`src/rtl/lsram_burst_reader_pkg.sv`:
```
`default_nettype none
// ============================================================================
//  Module      : lsram_burst_reader_pkg
//  Description : Shared types and constants for the LSRAM burst read path.
//                DATA_WIDTH/ADDR_WIDTH defaults per LSRAM mode are supplied
//                at instantiation (data_width_fn/addr_width_fn).
//  Revision    : 1.0 - initial release
// ============================================================================
package lsram_burst_reader_pkg;

   // Depth of the read-data skid buffer; two entries cover the RAM latency.
   localparam int LSRAM_RD_FIFO_DEPTH = 2;

   typedef enum logic [1:0] {
      RD_IDLE  = 2'd0,
      RD_READ  = 2'd1,
      RD_DRAIN = 2'd2
   } lsram_rd_state_t;

   // A new read may start only if, after this cycle's pop, the words already
   // buffered plus the one in flight leave room in the buffer.
   function automatic logic lsram_rd_can_issue(input logic [1:0] count,
                                               input logic       inflight,
                                               input logic       pop);
      logic [2:0] occ;
      occ = {1'b0, count} + {2'b00, inflight} - {2'b00, pop};
      return (occ < 3'(LSRAM_RD_FIFO_DEPTH));
   endfunction

endpackage
`default_nettype wire

```
`src/rtl/lsram_burst_reader_if.sv`:
```
`default_nettype none
// ============================================================================
//  Module      : lsram_burst_reader_if
//  Description : Command, RAM read-port and output stream bundle for the
//                LSRAM burst reader. 'master' is the reader side, 'slave' is
//                the environment (command source, RAM, stream consumer).
//  Revision    : 1.0 - initial release
// ============================================================================
interface lsram_burst_reader_if #(
   parameter int DATA_WIDTH = 18,
   parameter int ADDR_WIDTH = 10
);
   logic                  cmd_valid;
   logic                  cmd_ready;
   logic [ADDR_WIDTH-1:0] cmd_addr;
   logic [ADDR_WIDTH-1:0] cmd_len;
   logic [ADDR_WIDTH-1:0] ram_addr;
   logic [DATA_WIDTH-1:0] ram_dout;
   logic                  m_valid;
   logic                  m_ready;
   logic [DATA_WIDTH-1:0] m_data;
   logic                  m_last;
   logic                  busy;

   modport master (
      input  cmd_valid, cmd_addr, cmd_len, ram_dout, m_ready,
      output cmd_ready, ram_addr, m_valid, m_data, m_last, busy
   );

   modport slave (
      output cmd_valid, cmd_addr, cmd_len, ram_dout, m_ready,
      input  cmd_ready, ram_addr, m_valid, m_data, m_last, busy
   );
endinterface
`default_nettype wire

```
`src/rtl/lsram_rd_fifo2.sv`:
```
`default_nettype none
// ============================================================================
//  Module      : lsram_rd_fifo2
//  Description : Two-entry first-word-fall-through buffer carrying read data
//                plus a last-beat flag. Head outputs read as zero when empty.
//  Revision    : 1.0 - initial release
// ============================================================================
module lsram_rd_fifo2 #(
   parameter int DATA_WIDTH = 18
) (
   input  wire logic                  aclk,
   input  wire logic                  aresetn,
   input  wire logic                  push,
   input  wire logic [DATA_WIDTH-1:0] push_data,
   input  wire logic                  push_last,
   input  wire logic                  pop,
   input  wire logic                  flush,
   output logic      [DATA_WIDTH-1:0] head_data,
   output logic                       head_last,
   output logic      [1:0]            count
);
   logic [DATA_WIDTH-1:0] r_data [2];
   logic                  r_last [2];
   logic                  r_wr_ptr;
   logic                  r_rd_ptr;
   logic [1:0]            r_count;
   logic                  w_pop;
   logic                  w_push;

   // Pops of an empty buffer and pushes into a full one (without a pop) are
   // dropped so the count can never wrap.
   assign w_pop  = pop && (r_count != 2'd0);
   assign w_push = push && ((r_count != 2'd2) || w_pop);

   // Storage, pointers and occupancy; flush empties without touching storage.
   always_ff @(posedge aclk or negedge aresetn) begin
      if (!aresetn) begin
         r_data[0] <= '0;
         r_data[1] <= '0;
         r_last[0] <= 1'b0;
         r_last[1] <= 1'b0;
         r_wr_ptr  <= 1'b0;
         r_rd_ptr  <= 1'b0;
         r_count   <= 2'd0;
      end else if (flush) begin
         r_wr_ptr  <= 1'b0;
         r_rd_ptr  <= 1'b0;
         r_count   <= 2'd0;
      end else begin
         if (w_push) begin
            r_data[r_wr_ptr] <= push_data;
            r_last[r_wr_ptr] <= push_last;
            r_wr_ptr         <= ~r_wr_ptr;
         end
         if (w_pop) begin
            r_rd_ptr <= ~r_rd_ptr;
         end
         r_count <= r_count + {1'b0, w_push} - {1'b0, w_pop};
      end
   end

   assign head_data = (r_count != 2'd0) ? r_data[r_rd_ptr] : '0;
   assign head_last = (r_count != 2'd0) ? r_last[r_rd_ptr] : 1'b0;
   assign count     = r_count;

endmodule
`default_nettype wire

```
`src/rtl/lsram_burst_reader.sv`:
```
`default_nettype none
// ============================================================================
//  Module      : lsram_burst_reader
//  Description : Burst read initiator for an LSRAM read port with 1-cycle
//                registered read latency. Accepts (base, length-1) commands,
//                issues sequential (wrapping) reads and streams the words out
//                on a valid/ready interface with last-beat marking.
//  Options     : LSRAM_BURST_READER_ABORT_EN adds an 'abort' input that
//                truncates the burst in progress.
//  Revision    : 1.0 - initial release
// ============================================================================
module lsram_burst_reader
   import lsram_burst_reader_pkg::*;
#(
   parameter int DATA_WIDTH = 18,
   parameter int ADDR_WIDTH = 10
) (
   input wire logic aclk,
   input wire logic aresetn,
`ifdef LSRAM_BURST_READER_ABORT_EN
   input wire logic abort,
`endif
   lsram_burst_reader_if.master bus
);
   localparam logic [ADDR_WIDTH-1:0] c_one = {{(ADDR_WIDTH-1){1'b0}}, 1'b1};

   lsram_rd_state_t       r_state;
   lsram_rd_state_t       w_state_nxt;
   logic [ADDR_WIDTH-1:0] r_addr;
   logic [ADDR_WIDTH-1:0] r_remaining;
   logic                  r_inflight;
   logic                  r_inflight_last;
   logic                  w_accept;
   logic                  w_issue;
   logic                  w_flush;
   logic                  w_pop;
   logic                  w_abort;
   logic [DATA_WIDTH-1:0] w_head_data;
   logic                  w_head_last;
   logic [1:0]            w_count;

`ifdef LSRAM_BURST_READER_ABORT_EN
   // Abort only matters while a burst is active; in IDLE it is ignored, so a
   // command handshaking alongside abort is never truncated.
   assign w_abort = abort && (r_state != RD_IDLE);
`else
   assign w_abort = 1'b0;
`endif

   assign w_pop = (w_count != 2'd0) && bus.m_ready;

   // State register.
   always_ff @(posedge aclk or negedge aresetn) begin
      if (!aresetn) begin
         r_state <= RD_IDLE;
      end else begin
         r_state <= w_state_nxt;
      end
   end

   // Next state, command accept, read issue and flush decisions.
   always_comb begin
      w_state_nxt = r_state;
      w_accept    = 1'b0;
      w_issue     = 1'b0;
      w_flush     = 1'b0;
      case (r_state)
         RD_IDLE: begin
            if (bus.cmd_valid) begin
               w_accept    = 1'b1;
               w_state_nxt = RD_READ;
            end
         end
         RD_READ: begin
            if (w_abort) begin
               w_flush     = 1'b1;
               w_state_nxt = RD_IDLE;
            end else if (lsram_rd_can_issue(w_count, r_inflight, w_pop)) begin
               w_issue = 1'b1;
               if (r_remaining == '0) begin
                  w_state_nxt = RD_DRAIN;
               end
            end
         end
         RD_DRAIN: begin
            // The last-flagged word is the final one pushed, so its pop
            // leaves the buffer empty with nothing in flight.
            if (w_abort) begin
               w_flush     = 1'b1;
               w_state_nxt = RD_IDLE;
            end else if (w_pop && w_head_last) begin
               w_state_nxt = RD_IDLE;
            end
         end
         default: begin
            w_state_nxt = RD_IDLE;
         end
      endcase
   end

   // Address counter, remaining count and the in-flight read tracker.
   always_ff @(posedge aclk or negedge aresetn) begin
      if (!aresetn) begin
         r_addr          <= '0;
         r_remaining     <= '0;
         r_inflight      <= 1'b0;
         r_inflight_last <= 1'b0;
      end else if (w_accept) begin
         r_addr          <= bus.cmd_addr;
         r_remaining     <= bus.cmd_len;
         r_inflight      <= 1'b0;
         r_inflight_last <= 1'b0;
      end else if (w_issue) begin
         r_addr          <= r_addr + c_one;
         r_remaining     <= r_remaining - c_one;
         r_inflight      <= 1'b1;
         r_inflight_last <= (r_remaining == '0);
      end else begin
         r_inflight      <= 1'b0;
         r_inflight_last <= 1'b0;
      end
   end

   lsram_rd_fifo2 #(
      .DATA_WIDTH (DATA_WIDTH)
   ) u_fifo (
      .aclk      (aclk),
      .aresetn   (aresetn),
      .push      (r_inflight && !w_flush),
      .push_data (bus.ram_dout),
      .push_last (r_inflight_last),
      .pop       (w_pop),
      .flush     (w_flush),
      .head_data (w_head_data),
      .head_last (w_head_last),
      .count     (w_count)
   );

   // The RAM address is the counter register itself: it holds whenever no
   // read is issued, which keeps the RAM output steady during stalls.
   assign bus.ram_addr  = r_addr;
   assign bus.cmd_ready = (r_state == RD_IDLE);
   assign bus.busy      = (r_state != RD_IDLE);
   assign bus.m_valid   = (w_count != 2'd0);
   assign bus.m_data    = w_head_data;
   assign bus.m_last    = w_head_last;

endmodule
`default_nettype wire
```
`src/flat_wrapper.sv`:
```
// flat-port wrapper written by rule: the top's interface ports become plain ports
module lsram_burst_reader_flat import lsram_burst_reader_pkg::*;
#(
   parameter int DATA_WIDTH = 18,
   parameter int ADDR_WIDTH = 10
)
  (aclk, aresetn, bus_cmd_valid, bus_cmd_addr, bus_cmd_len, bus_ram_dout, bus_m_ready, bus_cmd_ready, bus_ram_addr, bus_m_valid, bus_m_data, bus_m_last, bus_busy);
  lsram_burst_reader_if #(.DATA_WIDTH(DATA_WIDTH), .ADDR_WIDTH(ADDR_WIDTH)) bus_i ();
  input wire logic aclk;
  input wire logic aresetn;
  input wire logic [$bits(bus_i.cmd_valid)-1:0] bus_cmd_valid;
  input wire logic [$bits(bus_i.cmd_addr)-1:0] bus_cmd_addr;
  input wire logic [$bits(bus_i.cmd_len)-1:0] bus_cmd_len;
  input wire logic [$bits(bus_i.ram_dout)-1:0] bus_ram_dout;
  input wire logic [$bits(bus_i.m_ready)-1:0] bus_m_ready;
  output wire logic [$bits(bus_i.cmd_ready)-1:0] bus_cmd_ready;
  output wire logic [$bits(bus_i.ram_addr)-1:0] bus_ram_addr;
  output wire logic [$bits(bus_i.m_valid)-1:0] bus_m_valid;
  output wire logic [$bits(bus_i.m_data)-1:0] bus_m_data;
  output wire logic [$bits(bus_i.m_last)-1:0] bus_m_last;
  output wire logic [$bits(bus_i.busy)-1:0] bus_busy;
  assign bus_i.cmd_valid = bus_cmd_valid;
  assign bus_i.cmd_addr = bus_cmd_addr;
  assign bus_i.cmd_len = bus_cmd_len;
  assign bus_i.ram_dout = bus_ram_dout;
  assign bus_i.m_ready = bus_m_ready;
  assign bus_cmd_ready = bus_i.cmd_ready;
  assign bus_ram_addr = bus_i.ram_addr;
  assign bus_m_valid = bus_i.m_valid;
  assign bus_m_data = bus_i.m_data;
  assign bus_m_last = bus_i.m_last;
  assign bus_busy = bus_i.busy;
  lsram_burst_reader #(.DATA_WIDTH(DATA_WIDTH), .ADDR_WIDTH(ADDR_WIDTH)) u_core (.aclk(aclk), .aresetn(aresetn), .bus(bus_i));
endmodule
```
`config.mk`:
```
export PLATFORM = asap7
export DESIGN_NAME = lsram_burst_reader_flat
export DESIGN_NICKNAME = d
export VERILOG_FILES = /design/src/rtl/lsram_burst_reader_pkg.sv /design/src/rtl/lsram_burst_reader_if.sv /design/src/rtl/lsram_rd_fifo2.sv /design/src/rtl/lsram_burst_reader.sv /design/src/flat_wrapper.sv
export SDC_FILE = /design/constraint.sdc
export NUM_CORES = 1
export LEC_CHECK = 0
export BUFFER_PORTS_ARGS = -buffer_cell BUFx2_ASAP7_75t_R
export CORE_MARGIN = 1.2
export CORE_UTILIZATION = 50
export CORNER = BC
export CTS_BUF_LIST = BUFx4_ASAP7_75t_R
export CTS_CLUSTER_DIAMETER = 20
export CTS_CLUSTER_SIZE = 20
export DETAILED_ROUTE_END_ITERATION = 8
export HOLD_SLACK_MARGIN = 15.0
export PLACE_DENSITY = 0.74
export SLEW_MARGIN = 20
export SYNTH_ARGS = -nofsm -noshare
export SYNTH_HDL_FRONTEND = slang
export SYNTH_HIERARCHICAL = 1
export SYNTH_MINIMUM_KEEP_SIZE = 0
export SYNTH_SLANG_ARGS = --single-unit
```
`constraint.sdc`:
```
# times in ps, capacitances in fF
create_clock -name aclk -period 287 [get_ports aclk]
set_input_delay 14.35 -clock aclk [delete_from_list [all_inputs] [get_ports aclk]]
set_output_delay 14.35 -clock aclk [all_outputs]
set_load 2 [all_outputs]
```
# ---- After elaboration in Yosys (flattened, before gate mapping)
# Index checks and enable logic that the tools add are counted.
dict set report op_classes {
  add_sub_neg 6
  multipliers 0
  div_mod_pow 0
  magnitude_cmp 4
  n_eq_ne 7
  shifts 0
  n_mux 33
  n_bitwise 4
  n_reduce_logical 12
}
# operator count
set ops {}
lappend ops {{2-to-1 mux 18 bit} 5}
lappend ops {{2-to-1 mux 10 bit} 4}
lappend ops {{bitwise mux 36 bit} 1}
lappend ops {{demux 18 bit (select 1 bit)} 1}
lappend ops {{2-to-1 mux 1 bit} 15}
lappend ops {{adder 10 x 1 -> 10 bit (second input constant)} 1}
lappend ops {{zero test 10 bit} 1}
lappend ops {{subtractor 10 x 1 -> 10 bit (second input constant)} 1}
lappend ops {{2-to-1 mux 2 bit} 4}
lappend ops {{inequality test 2 x 1 -> 1 bit (second input constant)} 3}
lappend ops {{case mux 2 bit (3 select lines)} 1}
lappend ops {{nonzero test 2 bit} 3}
lappend ops {{logical AND 1 bit} 5}
lappend ops {{>= comparator 2 bit (second input constant)} 2}
lappend ops {{inequality test 2 bit (second input constant)} 2}
lappend ops {{NOT 1 -> 2 bit} 2}
lappend ops {{AND reduction 4 bit} 1}
lappend ops {{adder 2 x 1 -> 3 bit} 1}
lappend ops {{less-than comparator 3 x 2 -> 1 bit (second input constant)} 1}
lappend ops {{subtractor 3 x 1 -> 3 bit} 1}
lappend ops {{adder 2 x 1 -> 2 bit} 1}
lappend ops {{bitwise mux 2 bit} 1}
lappend ops {{equality test 2 x 1 -> 1 bit (second input constant)} 1}
lappend ops {{equality test 2 bit (second input constant)} 1}
lappend ops {{other kinds (6)} 7}
dict set report totals {
  register_bits 66
  latchBits 0
  mem_bits_rw 0
  mem_bits_ro 0
  in_bits 42
  output_inout_bits 32
  n_memories 0
}

# ---- Depth between registers and ports, before layout
# Gate-level depths: netlist of the first run.
dict set report depth {
  word_depth 8
  mapped_depth 11
  mapped_depth_nobuf 7
}

# ---- Cells and area by module
# The synthesis of the first run kept the hierarchy.
# mod instances cells_per_inst area_per_inst_um2 seq_area_each_um2
set by_module_without_submodules {}
lappend by_module_without_submodules {lsram_rd_fifo2 1 239 32.703 15.921}
lappend by_module_without_submodules {lsram_burst_reader 1 158 21.272 9.098}

# ---- Worst setup path before layout of the first run
# OpenSTA, ideal clock, no wires.
dict set report synth_path {
  path_kind {reg-to-reg}
  start {register u_core.u_fifo.r_count[1], in the netlist u_core/u_fifo/count[1]}
  end {register u_core/u_fifo/r_data[10] in the netlist's numbering}
  arrival_time_ps 234.3
  setup_slack_ps 38.0
  path_stages_with_launch 11
  path_cell_list {DFFASRHQNx1 INVx1 OR2x2 AND2x2 BUFx6f OR2x2 OA211x2 BUFx6f NAND2x2 BUFx4f OA21x2}
}
dict set report synth_between {
  elab_chain_cells 5
  word_cells_on_any_way 6
}
# item line
set synth_lines {}
lappend synth_lines {{start: declaration} lsram_rd_fifo2.sv:26} ;# logic [1:0] r_count;
lappend synth_lines {{start signal: assignment} lsram_rd_fifo2.sv:58} ;# r_count <= r_count + {1'b0, w_push} - {1'b0, w_pop};
lappend synth_lines {{nonzero test 2 bit} --}
lappend synth_lines {{named net bus_m_valid} flat_wrapper.sv:18} ;# output wire logic [$bits(bus_i.m_valid)-1:0] bus_m_valid;
lappend synth_lines {{logical AND 1 bit} lsram_burst_reader.sv:50} ;# assign w_pop = (w_count != 2'd0) && bus.m_ready;
lappend synth_lines {{named net u_core.w_pop} lsram_burst_reader.sv:36} ;# logic w_pop;
lappend synth_lines {{logical AND 1 bit} lsram_rd_fifo2.sv:32} ;# assign w_pop = pop && (r_count != 2'd0);
lappend synth_lines {{logical OR 1 bit} lsram_rd_fifo2.sv:33} ;# assign w_push = push && ((r_count != 2'd2) || w_pop);
lappend synth_lines {{logical AND 1 bit} lsram_rd_fifo2.sv:33}
lappend synth_lines {{end signal: indexed assignment} lsram_rd_fifo2.sv:51} ;# r_data[r_wr_ptr] <= push_data;
lappend synth_lines {{end: declaration} lsram_rd_fifo2.sv:22} ;# logic [DATA_WIDTH-1:0] r_data [2];
# The timed path passes the listed nets, and every way through them passes these cells.
# A chain may end at the register's enable or synchronous reset.

# ---- Worst setup path in the final report of the first run
dict set report layout_path {
  start {register u_core.u_fifo.r_count[1], in the netlist u_core/u_fifo/count[1]}
  end {register u_core/u_fifo/r_data[11] in the netlist's numbering}
}
dict set report layout_between {
  elab_chain_cells 5
  word_cells_on_any_way 6
}
# item line
set layout_lines {}
lappend layout_lines {{nonzero test 2 bit} lsram_burst_reader.sv:50}
lappend layout_lines {{logical AND 1 bit} lsram_burst_reader.sv:50}
lappend layout_lines {{named net u_core.w_pop} lsram_burst_reader.sv:36}
lappend layout_lines {{logical AND 1 bit} lsram_rd_fifo2.sv:32}
lappend layout_lines {{logical OR 1 bit} lsram_rd_fifo2.sv:33}
lappend layout_lines {{logical AND 1 bit} lsram_rd_fifo2.sv:33}
# The timed path passes the listed nets, and every way through them passes these cells.

==> out/results.tsv, run 1 <==
metric	value	unit
swShare	39.2	%
finalCritPeriodShare	96.8	%
finClkSkew	2.47	ps
p_total	0.00202	W
gr-usage-m3	20.1	%
fin_crit	278	ps
rsz0062_at_grt	no	
insertion_delay	46	ps
final_area	73.6	µm²
grt_pass1_wl	2020	µm
min_from	bus_ram_dout[14]	
cts_tree	done	
p_leak	36.5	nW
dp.cells	592	
outcome	finished clean	
worstSetupPathType	reg2reg	
grt_use_total	9.25	%
ys_ff_latch	66	
dr.pass1.iters	4	
tns	0	ps
sequentialPowerShare	33.7	%
grt_pass1_vias	4594	
min_path_cells	5	
switching_power	0.000790	W
r2r_end	u_core/u_fifo/r_data[11]$_DFFE_PN0P_	
num_rows	37	
cts_resized	0	
gr-total-overflow	0	
grt_use_m2	18.9	%
synth_compound_area_share	21.8	%
p_per_area	27400	mW/mm²
reg2reg_from	u_core/u_fifo/count[1]$_DFF_PN0_	
routedWlPerCell	1.64	µm
cts.sink_count	66	
dp_hpwl	757	µm
hp-class	in2reg	
synth_cell_type_count	35	
cp-end-kind	flip-flop	
post_synth_inst_count	397	
synth.yosys.warnings	34	
relSlewSlack	27.1	%
startpoint_type	flip-flop	
cts_buffer_depth	2	
fill_cells	569	
slew_violations	0	
internal_power	0.00123	W
path_max_fanout	17	
max-cap-violations	0	
finalNetCount	704	
dp_slack	23.5	ps
die_area	164	µm²
comb_power_share	55.4	%
r2r_cells	9	
synth_comb_area_leader	compound AO/OA/AOI/OAI gates	
layout.cells.non_filler	740	
synth-xor-area-share	0.891	%
coreArea	103	µm²
drc	0	
place.gp.congestion	0.536	
clock-root-buffer	BUFx4	
yosys.area_share.simple	20.5	%
clock.fmax	3600	MHz
avgSynthCellArea	0.136	µm²
irDropWorstVdd	9570	µV
final_hold_viol_count	0	
grt_max_degree	67	
worst-r2r-setup-slack	9	ps
layout-drive-gt1-share	44.9	%
io_buffer_count	73	
finalWorstSetupSlack	9.26	ps
seq_area_frac_synth	46.4	%
ctsHtreeMaxLevel	3	
die_w	12.8	µm
clockPowerShare	10.9	%
initial_core_util	52.4	%
use_m4	2.68	%
final_antenna_net_count	0	
async_reset_ff_share	100	%
cp_data_arrival_time	312	ps
cts_made_buffers	9	
n_antenna_cell	0	
worst-endpoint-required	321	ps
top_usage_layer	M3	
synthFlopType	DFFASRHQNx1	
drt-initial-drc-count	172	
synth_fa_ha_area_share	0	%
holdPathEnd	u_core/u_fifo/r_data[32]$_DFFE_PN0P_	
viasPerCell	6.26	
dpl-instance-area	62.5	µm²
setup_viol	0	
die_y	12.8	µm
syn_area	54.0	µm²
io-pin-count	74	
num_vias	4629	
worst_pin_slew	233	ps
path_clk_slew	15	ps
wl	1220	µm
area_growth	36.4	%
[power groups by stage]
stage                     clock network (W)  registers [W]  logic, W
final                              0.000220       0.000680   0.00112
after global routing               0.000231       0.000691   0.00117
after CTS                          0.000220       0.000681   0.00110
after detailed placement                  0       0.000689   0.00100
after global placement                    0       0.000686  0.000991
after floorplan                           0       0.000676  0.000861
[through the flow]
step	util [%]	hold slack (ps)
final	71.4	16.0
after detailed placement	60.7	29.5
after global routing	71.4	14.9
after CTS	70.6	-3.42
after global placement	60.7	29.3
after floorplan	-	-2.55
[kinds of logic after synthesis]
family	count (synthesis)
and+or+nand+nor	123
AOI/OAI and AO/OA	108
buffers and inverters	94
DFF	66
xor gates and xnor gates	3
other	3
[cell usage in the layout (no fill, tap or decap)]
cell type	instances
BUFx2	203
INVx1	68
DFFASRHQNx1	66
TIEHIx1	66
AND3x1	45
AO21x1	43
OA211x2	34
NAND2x1	33
BUFx4	11
AND2x2	11
BUFx3	10
OR3x1	9
OR4x1	7
NOR2x1	7
AO21x2	7
INVx2	5
OA21x2	5
OR2x2	4
OAI21x1	4
AO221x1	4
AOI21x1	3
AND4x1	3
AOI211x1	3
AOI221x1	2
XNOR2x2	2
TIELOx1	2
NAND2x2	2
INVx3	1
AO31x2	1
OR3x2	1
AO32x1	1
OA22x2	1
AND5x1	1
XOR2x2	1
[worst max-delay path, cell delays in order, from the launching register on]
cell and delay (ps):
DFFASRHQNx1 56, INVx1 27, OR2x2 21, AND2x2 24
OR2x2 17, OA211x2 37, BUFx3 31, AND3x1 20
BUFx2 13, AO21x1 11
[registers in the layout, summed over array words and instances, names as in the netlist]
| signal | count |
|---|---|
| u_core/u_fifo/r_data | 36 |
| u_core/u_fifo/r_wr_ptr | 1 |
| u_core/r_state | 2 |
| u_core/bus.ram_addr | 10 |
| u_core/r_inflight_last | 1 |
| u_core/u_fifo/r_rd_ptr | 1 |
| u_core/r_inflight | 1 |
| u_core/u_fifo/r_last | 2 |
| u_core/r_remaining | 10 |
| u_core/u_fifo/count | 2 |
[how the worst max path moves through the flow]
stage                                           startpoint                              endpoint  slack, ps
after floorplan           u_core/u_fifo/count[1]$_DFF_PN0_  u_core/u_fifo/r_data[10]$_DFFE_PN0P_         38
after global placement    u_core/u_fifo/count[1]$_DFF_PN0_  u_core/u_fifo/r_data[10]$_DFFE_PN0P_         29
after detailed placement  u_core/u_fifo/count[1]$_DFF_PN0_  u_core/u_fifo/r_data[15]$_DFFE_PN0P_         23
after CTS                 u_core/u_fifo/count[1]$_DFF_PN0_  u_core/u_fifo/r_data[15]$_DFFE_PN0P_         10
after global routing      u_core/u_fifo/count[1]$_DFF_PN0_  u_core/u_fifo/r_data[11]$_DFFE_PN0P_        0.5
final                     u_core/u_fifo/count[1]$_DFF_PN0_  u_core/u_fifo/r_data[11]$_DFFE_PN0P_          9
[cells in the mapped netlist (2+ instances only)]
master / n / area share (%)
BUFx4f: 2 / 0.43
AND4x1: 3 / 0.57
OA21x2: 5 / 0.95
AOI21x1: 3 / 0.65
INVx2: 2 / 0.22
BUFx12f: 2 / 0.97
AND2x2: 11 / 1.8
NAND2x2: 2 / 0.54
AO21x2: 7 / 1.3
OA211x2: 34 / 7.3
XNOR2x2: 2 / 0.59
BUFx2: 15 / 2.0
OR4x1: 7 / 1.3
NAND2x1: 33 / 5.3
AOI211x1: 3 / 0.97
INVx1: 68 / 5.5
AOI221x1: 2 / 0.76
NOR2x1: 7 / 1.1
OR2x2: 4 / 0.65
DFFASRHQNx1: 66 / 46
BUFx6f: 2 / 0.54
BUFx3: 3 / 0.49
AO221x1: 4 / 1.1
AND3x1: 45 / 7.3
AO21x1: 43 / 7.0
OR3x1: 9 / 1.5
TIEHIx1: 2 / 0.16
OAI21x1: 4 / 0.86
[final cells by class]
class	count	area, µm²	share of cell area, %
Sequential cell	66	25.0	34.0
Multi-Input combinational cell	234	23.3	31.7
Timing Repair Buffer	213	15.7	21.3
Inverter	70	3.09	4.20
Tie cell	68	2.97	4.04
Tap cell	74	2.16	2.93
Clock buffer	11	1.12	1.53
Clock inverter	4	0.248	0.337
[timing repair]
item | 4_1_cts | 5_1_grt
hold buffers | 122 | 8
setup buffers | 0 | 3
hold endpoints to repair | 59 | 5
setup endpoints to repair | 0 | 2
[metal layers]
layer  part of all wire, %  routed length [µm]
M2                      35                 426
M3                      52                 636
M4                     8.9                 108
M5                     3.5                  42
M6                       0                   0
M7                       0                   0
Power figures use the tool's default switching activity.
==> run 2, diff against run 1 <==
--- a/config.mk
+++ b/config.mk
@@ -7,14 +7,14 @@
 export LEC_CHECK = 0
 export BUFFER_PORTS_ARGS = -buffer_cell BUFx2_ASAP7_75t_R
 export CORE_MARGIN = 1.2
-export CORE_UTILIZATION = 50
+export CORE_UTILIZATION = 45
 export CORNER = BC
 export CTS_BUF_LIST = BUFx4_ASAP7_75t_R
 export CTS_CLUSTER_DIAMETER = 20
 export CTS_CLUSTER_SIZE = 20
 export DETAILED_ROUTE_END_ITERATION = 8
 export HOLD_SLACK_MARGIN = 15.0
-export PLACE_DENSITY = 0.74
+export PLACE_DENSITY = 0.68
 export SLEW_MARGIN = 20
 export SYNTH_ARGS = -nofsm -noshare
 export SYNTH_HDL_FRONTEND = slang
==> run 2 against run 1 <==
Maximum frequency is 1.1% higher. Clock power is 3% lower. Total power is 0.23% lower. Wire length up 1.2%. Critical endpoint is now u_core/u_fifo/r_data[5]$_DFFE_PN0P_. Largest cell class unchanged. Largest power group unchanged. Highest routed layer unchanged.
==> out/results.tsv, run 2 (synthesis results as in run 1) <==
metric	value	unit
final_hold_viol_count	0	
r2r_cells	8	
setup_viol	0	
place.gp.congestion	0.537	
finalCritPeriodShare	95.7	%
wl	1230	µm
largest_reg_flops	36	
io-pin-count	74	
drt-m2-wl	436	µm
coreArea	118	µm²
hp-class	in2async	
cts_resized	0	
dp.cells	597	
ctsHtreeMaxLevel	3	
p_total	0.00201	W
worst_pin_slew	125	ps
final_common_cell	BUFx2	
tns	0	ps
routedWlPerCell	1.64	µm
max-cap-violations	0	
largest-register	u_core/u_fifo/r_data	
final_antenna_net_count	0	
worst-r2r-setup-slack	12	ps
final_cell_mix	BUFx2 (206), INVx1 (68), DFFASRHQNx1 (66), TIEHIx1 (66), AND3x1 (45)	
clock-root-buffer	BUFx4	
layout-drive-gt1-share	45.1	%
layout.cells.non_filler	749	
num_vias	4714	
critPathLaunch	u_core/u_fifo/count[1]$_DFF_PN0_	
p_per_area	27200	mW/mm²
finalNetCount	706	
area_growth	37.3	%
cp_data_arrival_time	308	ps
grt_pass1_wl	1960	µm
relSlewSlack	61.0	%
clock.fmax	3640	MHz
cp-end-kind	flip-flop	
num_rows	40	
viasPerCell	6.29	
cts_buffer_depth	2	
cts_made_buffers	9	
finalWorstSetupSlack	12.3	ps
path_clk_slew	17	ps
fin_crit	275	ps
worstSetupPathType	reg2reg	
drt-initial-drc-count	103	
irDropWorstVdd	10200	µV
drc	0	
insertion_delay	46	ps
p_leak	36.6	nW
grt_pass1_vias	4382	
gr-total-overflow	0	
dr.pass1.iters	4	
initial_core_util	45.8	%
m3_wirelength	625	µm
n_antenna_cell	0	
die_w	13.4	µm
grt_max_degree	44	
rsz0062_at_grt	no	
die_y	13.4	µm
dp_hpwl	771	µm
die_area	178	µm²
worst-endpoint-required	320	ps
utilization	62.9	%
dp_slack	23.8	ps
cts_tree	done	
outcome	finished clean	
finClkSkew	2.79	ps
path_max_fanout	13	
slew_violations	0	
io_buffer_count	73	
grt_use_total	8.37	%
r2r_end	u_core/u_fifo/r_data[5]$_DFFE_PN0P_	
reg2reg_from	u_core/u_fifo/count[1]$_DFF_PN0_	
startpoint_type	flip-flop	
wl_m4	112	µm
cts.sink_count	66	
[run 2: changes by cell type in the layout (fill, tap and decap cells not counted), sizes merged]
cell	delta
INV	+3
[run 2: how the worst max path moves through the flow]
stage / cells past startpoint / to / slack (ps)
after global routing: 8 / u_core/u_fifo/r_data[5]$_DFFE_PN0P_ / 4
final: 8 / u_core/u_fifo/r_data[5]$_DFFE_PN0P_ / 12
after global placement: 7 / u_core/u_fifo/r_data[15]$_DFFE_PN0P_ / 29
after detailed placement: 7 / u_core/u_fifo/r_data[15]$_DFFE_PN0P_ / 24
after CTS: 8 / u_core/u_fifo/r_data[15]$_DFFE_PN0P_ / 8
after floorplan: 10 / u_core/u_fifo/r_data[10]$_DFFE_PN0P_ / 38
[run 2: layer usage]
layer | track usage (%) | share of wire [%] | vias up
M1 | - | - | 1802
M2 | 18.0 | 35 | 2548
M3 | 17.2 | 51 | 305
M4 | 2.17 | 9.1 | 59
M5 | 3.59 | 4.5 | 0
M6 | 0 | 0 | 0
M7 | 0 | 0 | -
[run 2: per-stage QoR]
step	area [µm²]	hold WS, ps
after floorplan	56.8	-2.55
after global placement	62.7	28.9
after detailed placement	62.7	28.2
after CTS	73.0	-9.04
after global routing	74.1	14.9
final	74.1	15.5
[run 2: repair_timing]
| action | 4_1_cts | 5_1_grt |
|---|---|---|
| hold endpoints to repair | 82 | 10 |
| hold buffers | 123 | 10 |
| setup endpoints to repair | 0 | 2 |
| setup buffers | 0 | 3 |
[run 2: worst max-delay path, cell delays in order (launching register included)]
cell and delay [ps]:
DFFASRHQNx1 56, INVx1 24, OR2x2 23, AND2x2 23
OR2x2 20, OA211x2 39, NAND2x2 30, BUFx6f 23
AO21x2 17
[run 2: area by class of cell]
type	instances	area, µm²
fillers	630	43.7
flip-flops and latches	66	25.0
multi-input cells	234	23.3
repair buffers	215	16.0
inverters	70	3.09
tie cells	68	2.97
well taps	80	2.33
clock buffers	9	0.919
clock inverters	7	0.452
[run 2: where the power goes]
part,switching (W),total [W],internal (W)
registers,0.000124,0.000684,0.000559
logic,0.000544,0.00111,0.000571
clock network,0.000130,0.000214,0.0000841
==> run 3, diff against run 2 <==
--- a/config.mk
+++ b/config.mk
@@ -5,7 +5,7 @@
 export SDC_FILE = /design/constraint.sdc
 export NUM_CORES = 1
 export LEC_CHECK = 0
-export BUFFER_PORTS_ARGS = -buffer_cell BUFx2_ASAP7_75t_R
+export BUFFER_PORTS_ARGS = -buffer_cell BUFx4_ASAP7_75t_R
 export CORE_MARGIN = 1.2
 export CORE_UTILIZATION = 45
 export CORNER = BC
@@ -14,7 +14,7 @@
 export CTS_CLUSTER_SIZE = 20
 export DETAILED_ROUTE_END_ITERATION = 8
 export HOLD_SLACK_MARGIN = 15.0
-export PLACE_DENSITY = 0.68
+export PLACE_DENSITY = 0.66
 export SLEW_MARGIN = 20
 export SYNTH_ARGS = -nofsm -noshare
 export SYNTH_HDL_FRONTEND = slang
==> constraint.sdc (replaced) <==
# times in ps, capacitances in fF
create_clock -name aclk -period 260 [get_ports aclk]
set_input_delay 13 -clock aclk [delete_from_list [all_inputs] [get_ports aclk]]
set_output_delay 13 -clock aclk [all_outputs]
set_load 2 [all_outputs]
==> run 3 against run 2 <==
Register-to-register slack lost 3 ps. Highest routed layer unchanged. Wire length decreased by 5.6%. Maximum frequency grew 9.6%.
==> out/results.tsv, run 3 (synthesis results as in run 1) <==
metric	value	unit
dp_hpwl	776	µm
top_usage_layer	M2	
grt_pass1_vias	4254	
crit_slowest_cell	DFFASRHQNx1	
cp.buffers_inverters	3	
cts.sink_count	66	
worst-endpoint-required	293	ps
cpPeakStageDelay	47	ps
rsz0062_at_grt	no	
cp_data_arrival_time	284	ps
gr-total-overflow	0	
relSlewSlack	27.4	%
fill_cells	647	
area_growth	36.2	%
initial_core_util	45.8	%
cts_resized	0	
largest-register	u_core/u_fifo/r_data	
dr.pass1.iters	5	
num_vias	4499	
io-pin-count	74	
largest_reg_flops	36	
wl	1160	µm
multi_input_area	23.3	µm²
clock.fmax	3990	MHz
max-cap-violations	0	
cp_cell_sequence	INVx2 > OR2x2 > AND2x2 > OR2x2 > OA211x2 > BUFx6f > AO21x1 > OA21x2 > BUFx2	
seqCellArea	25.0	µm²
routedWlPerCell	1.63	µm
slew_violations	0	
final_hold_viol_count	0	
drt-initial-drc-count	132	
outcome	finished clean	
n_antenna_cell	0	
die_w	13.4	µm
p_leak	37.1	nW
cts_buffer_depth	2	
final_antenna_net_count	0	
crit_top_cell	OR2x2	
cp-end-kind	flip-flop	
finalNetCount	669	
io_buffer_count	73	
worstSetupPathType	reg2reg	
final_cell_mix	BUFx2 (94), BUFx4 (83), INVx1 (68)	
cts_made_buffers	9	
insertion_delay	46	ps
use_m4	2.22	%
path_clk_slew	17	ps
grt_max_degree	67	
viasPerCell	6.32	
dp.cells	600	
worst_pin_slew	232	ps
gr-usage-m3	16.6	%
fin_crit	251	ps
irDropWorstVdd	11000	µV
grt_pass1_wl	1930	µm
finClkSkew	2.88	ps
clock-root-buffer	BUFx4	
startpoint_type	flip-flop	
layout-drive-gt1-share	41.9	%
drc	0	
layout.cells.non_filler	712	
grt_use_m2	17.8	%
die_y	13.4	µm
path_max_fanout	29	
hp-class	in2reg	
tns	0	ps
final_common_cell	BUFx2	
num_rows	40	
setup_viol	0	
die_area	178	µm²
p_per_area	30900	mW/mm²
place.gp.congestion	0.543	
ctsHtreeMaxLevel	3	
cpLargestDelayFamily	compound AO/OA/AOI/OAI gates	
cts_tree	done	
grt_use_total	8.08	%
finalCritPeriodShare	96.4	%
coreArea	118	µm²
==> run 3: cell count changes in the layout (fill, tap and decap cells not counted), sizes merged <==
cell	before	now
BUF	224	188
INV	77	76
==> run 3: tightest hold or removal path: cells and delay by family <==
| family | cells | cell delay [ps] |
|---|---|---|
| simple gates | 1 | 11 |
| compound gates | 1 | 12 |
| buf+inv | 3 | 41 |
==> run 3: final timing paths <==
check	startpoint	end	slack, ps	cells after the start
min in group asynchronous	aresetn	u_core/u_fifo/r_data[13]$_DFFE_PN0P_	31	3
worst max-delay path	u_core/u_fifo/count[0]$_DFF_PN0_	u_core/u_fifo/r_data[10]$_DFFE_PN0P_	9	9
worst max register to register	u_core/u_fifo/count[0]$_DFF_PN0_	u_core/u_fifo/r_data[10]$_DFFE_PN0P_	9	9
worst min register to register	u_core/r_remaining[9]$_DFFE_PN0P_	u_core/r_inflight_last$_DFF_PN0_	46	1
max in group asynchronous	aresetn	u_core/r_remaining[9]$_DFFE_PN0P_	177	3
worst min-delay path	bus_ram_dout[9]	u_core/u_fifo/r_data[27]$_DFFE_PN0P_	18	5
==> run 3: power breakdown <==
part	internal [W]	leakage (nW)	switching, W	total [W]
Sequential	0.000619	7.58	0.000127	0.000745
Clock	0.000101	1.02	0.000145	0.000246
Combinational	0.000683	28.5	0.000598	0.00128
==> run 3: per-layer routing <==
layer / routed length [µm] / part of all wire (%)
M2: 433 / 37
M3: 573 / 49
M4: 109 / 9.4
M5: 43 / 3.7
M6: 0 / 0
M7: 0 / 0
==> run 3: layout make-up <==
type	instances	area share [%]
Sequential cell	66	34.0
Multi-Input combinational cell	234	31.7
Timing Repair Buffer	178	20.8
Inverter	70	4.21
Tie cell	68	4.05
Tap cell	80	3.17
Clock buffer	10	1.39
Clock inverter	6	0.555
==> run 3: timing repair <==
action / in CTS / in global routing
hold buffers: 94 / 0
setup buffers: 0 / 2
endpoints found under the setup margin: 0 / 1
endpoints found under the hold margin: 123 / 0
==> run 3: metrics by stage <==
stage          utilization, %  hold slack, ps  worst slack [ps]  area, µm²  power (W)
2_1_floorplan               -           -3.90              11.0       56.8    0.00170
3_3_place_gp             55.2            33.3              29.1       65.0    0.00194
3_5_place_dp             55.2            33.6              26.6       65.0    0.00195
4_1_cts                  62.2            17.0              11.7       73.3    0.00227
5_1_grt                  62.4            15.6              4.36       73.5    0.00236
6_report                 62.4            17.7              9.28       73.5    0.00227
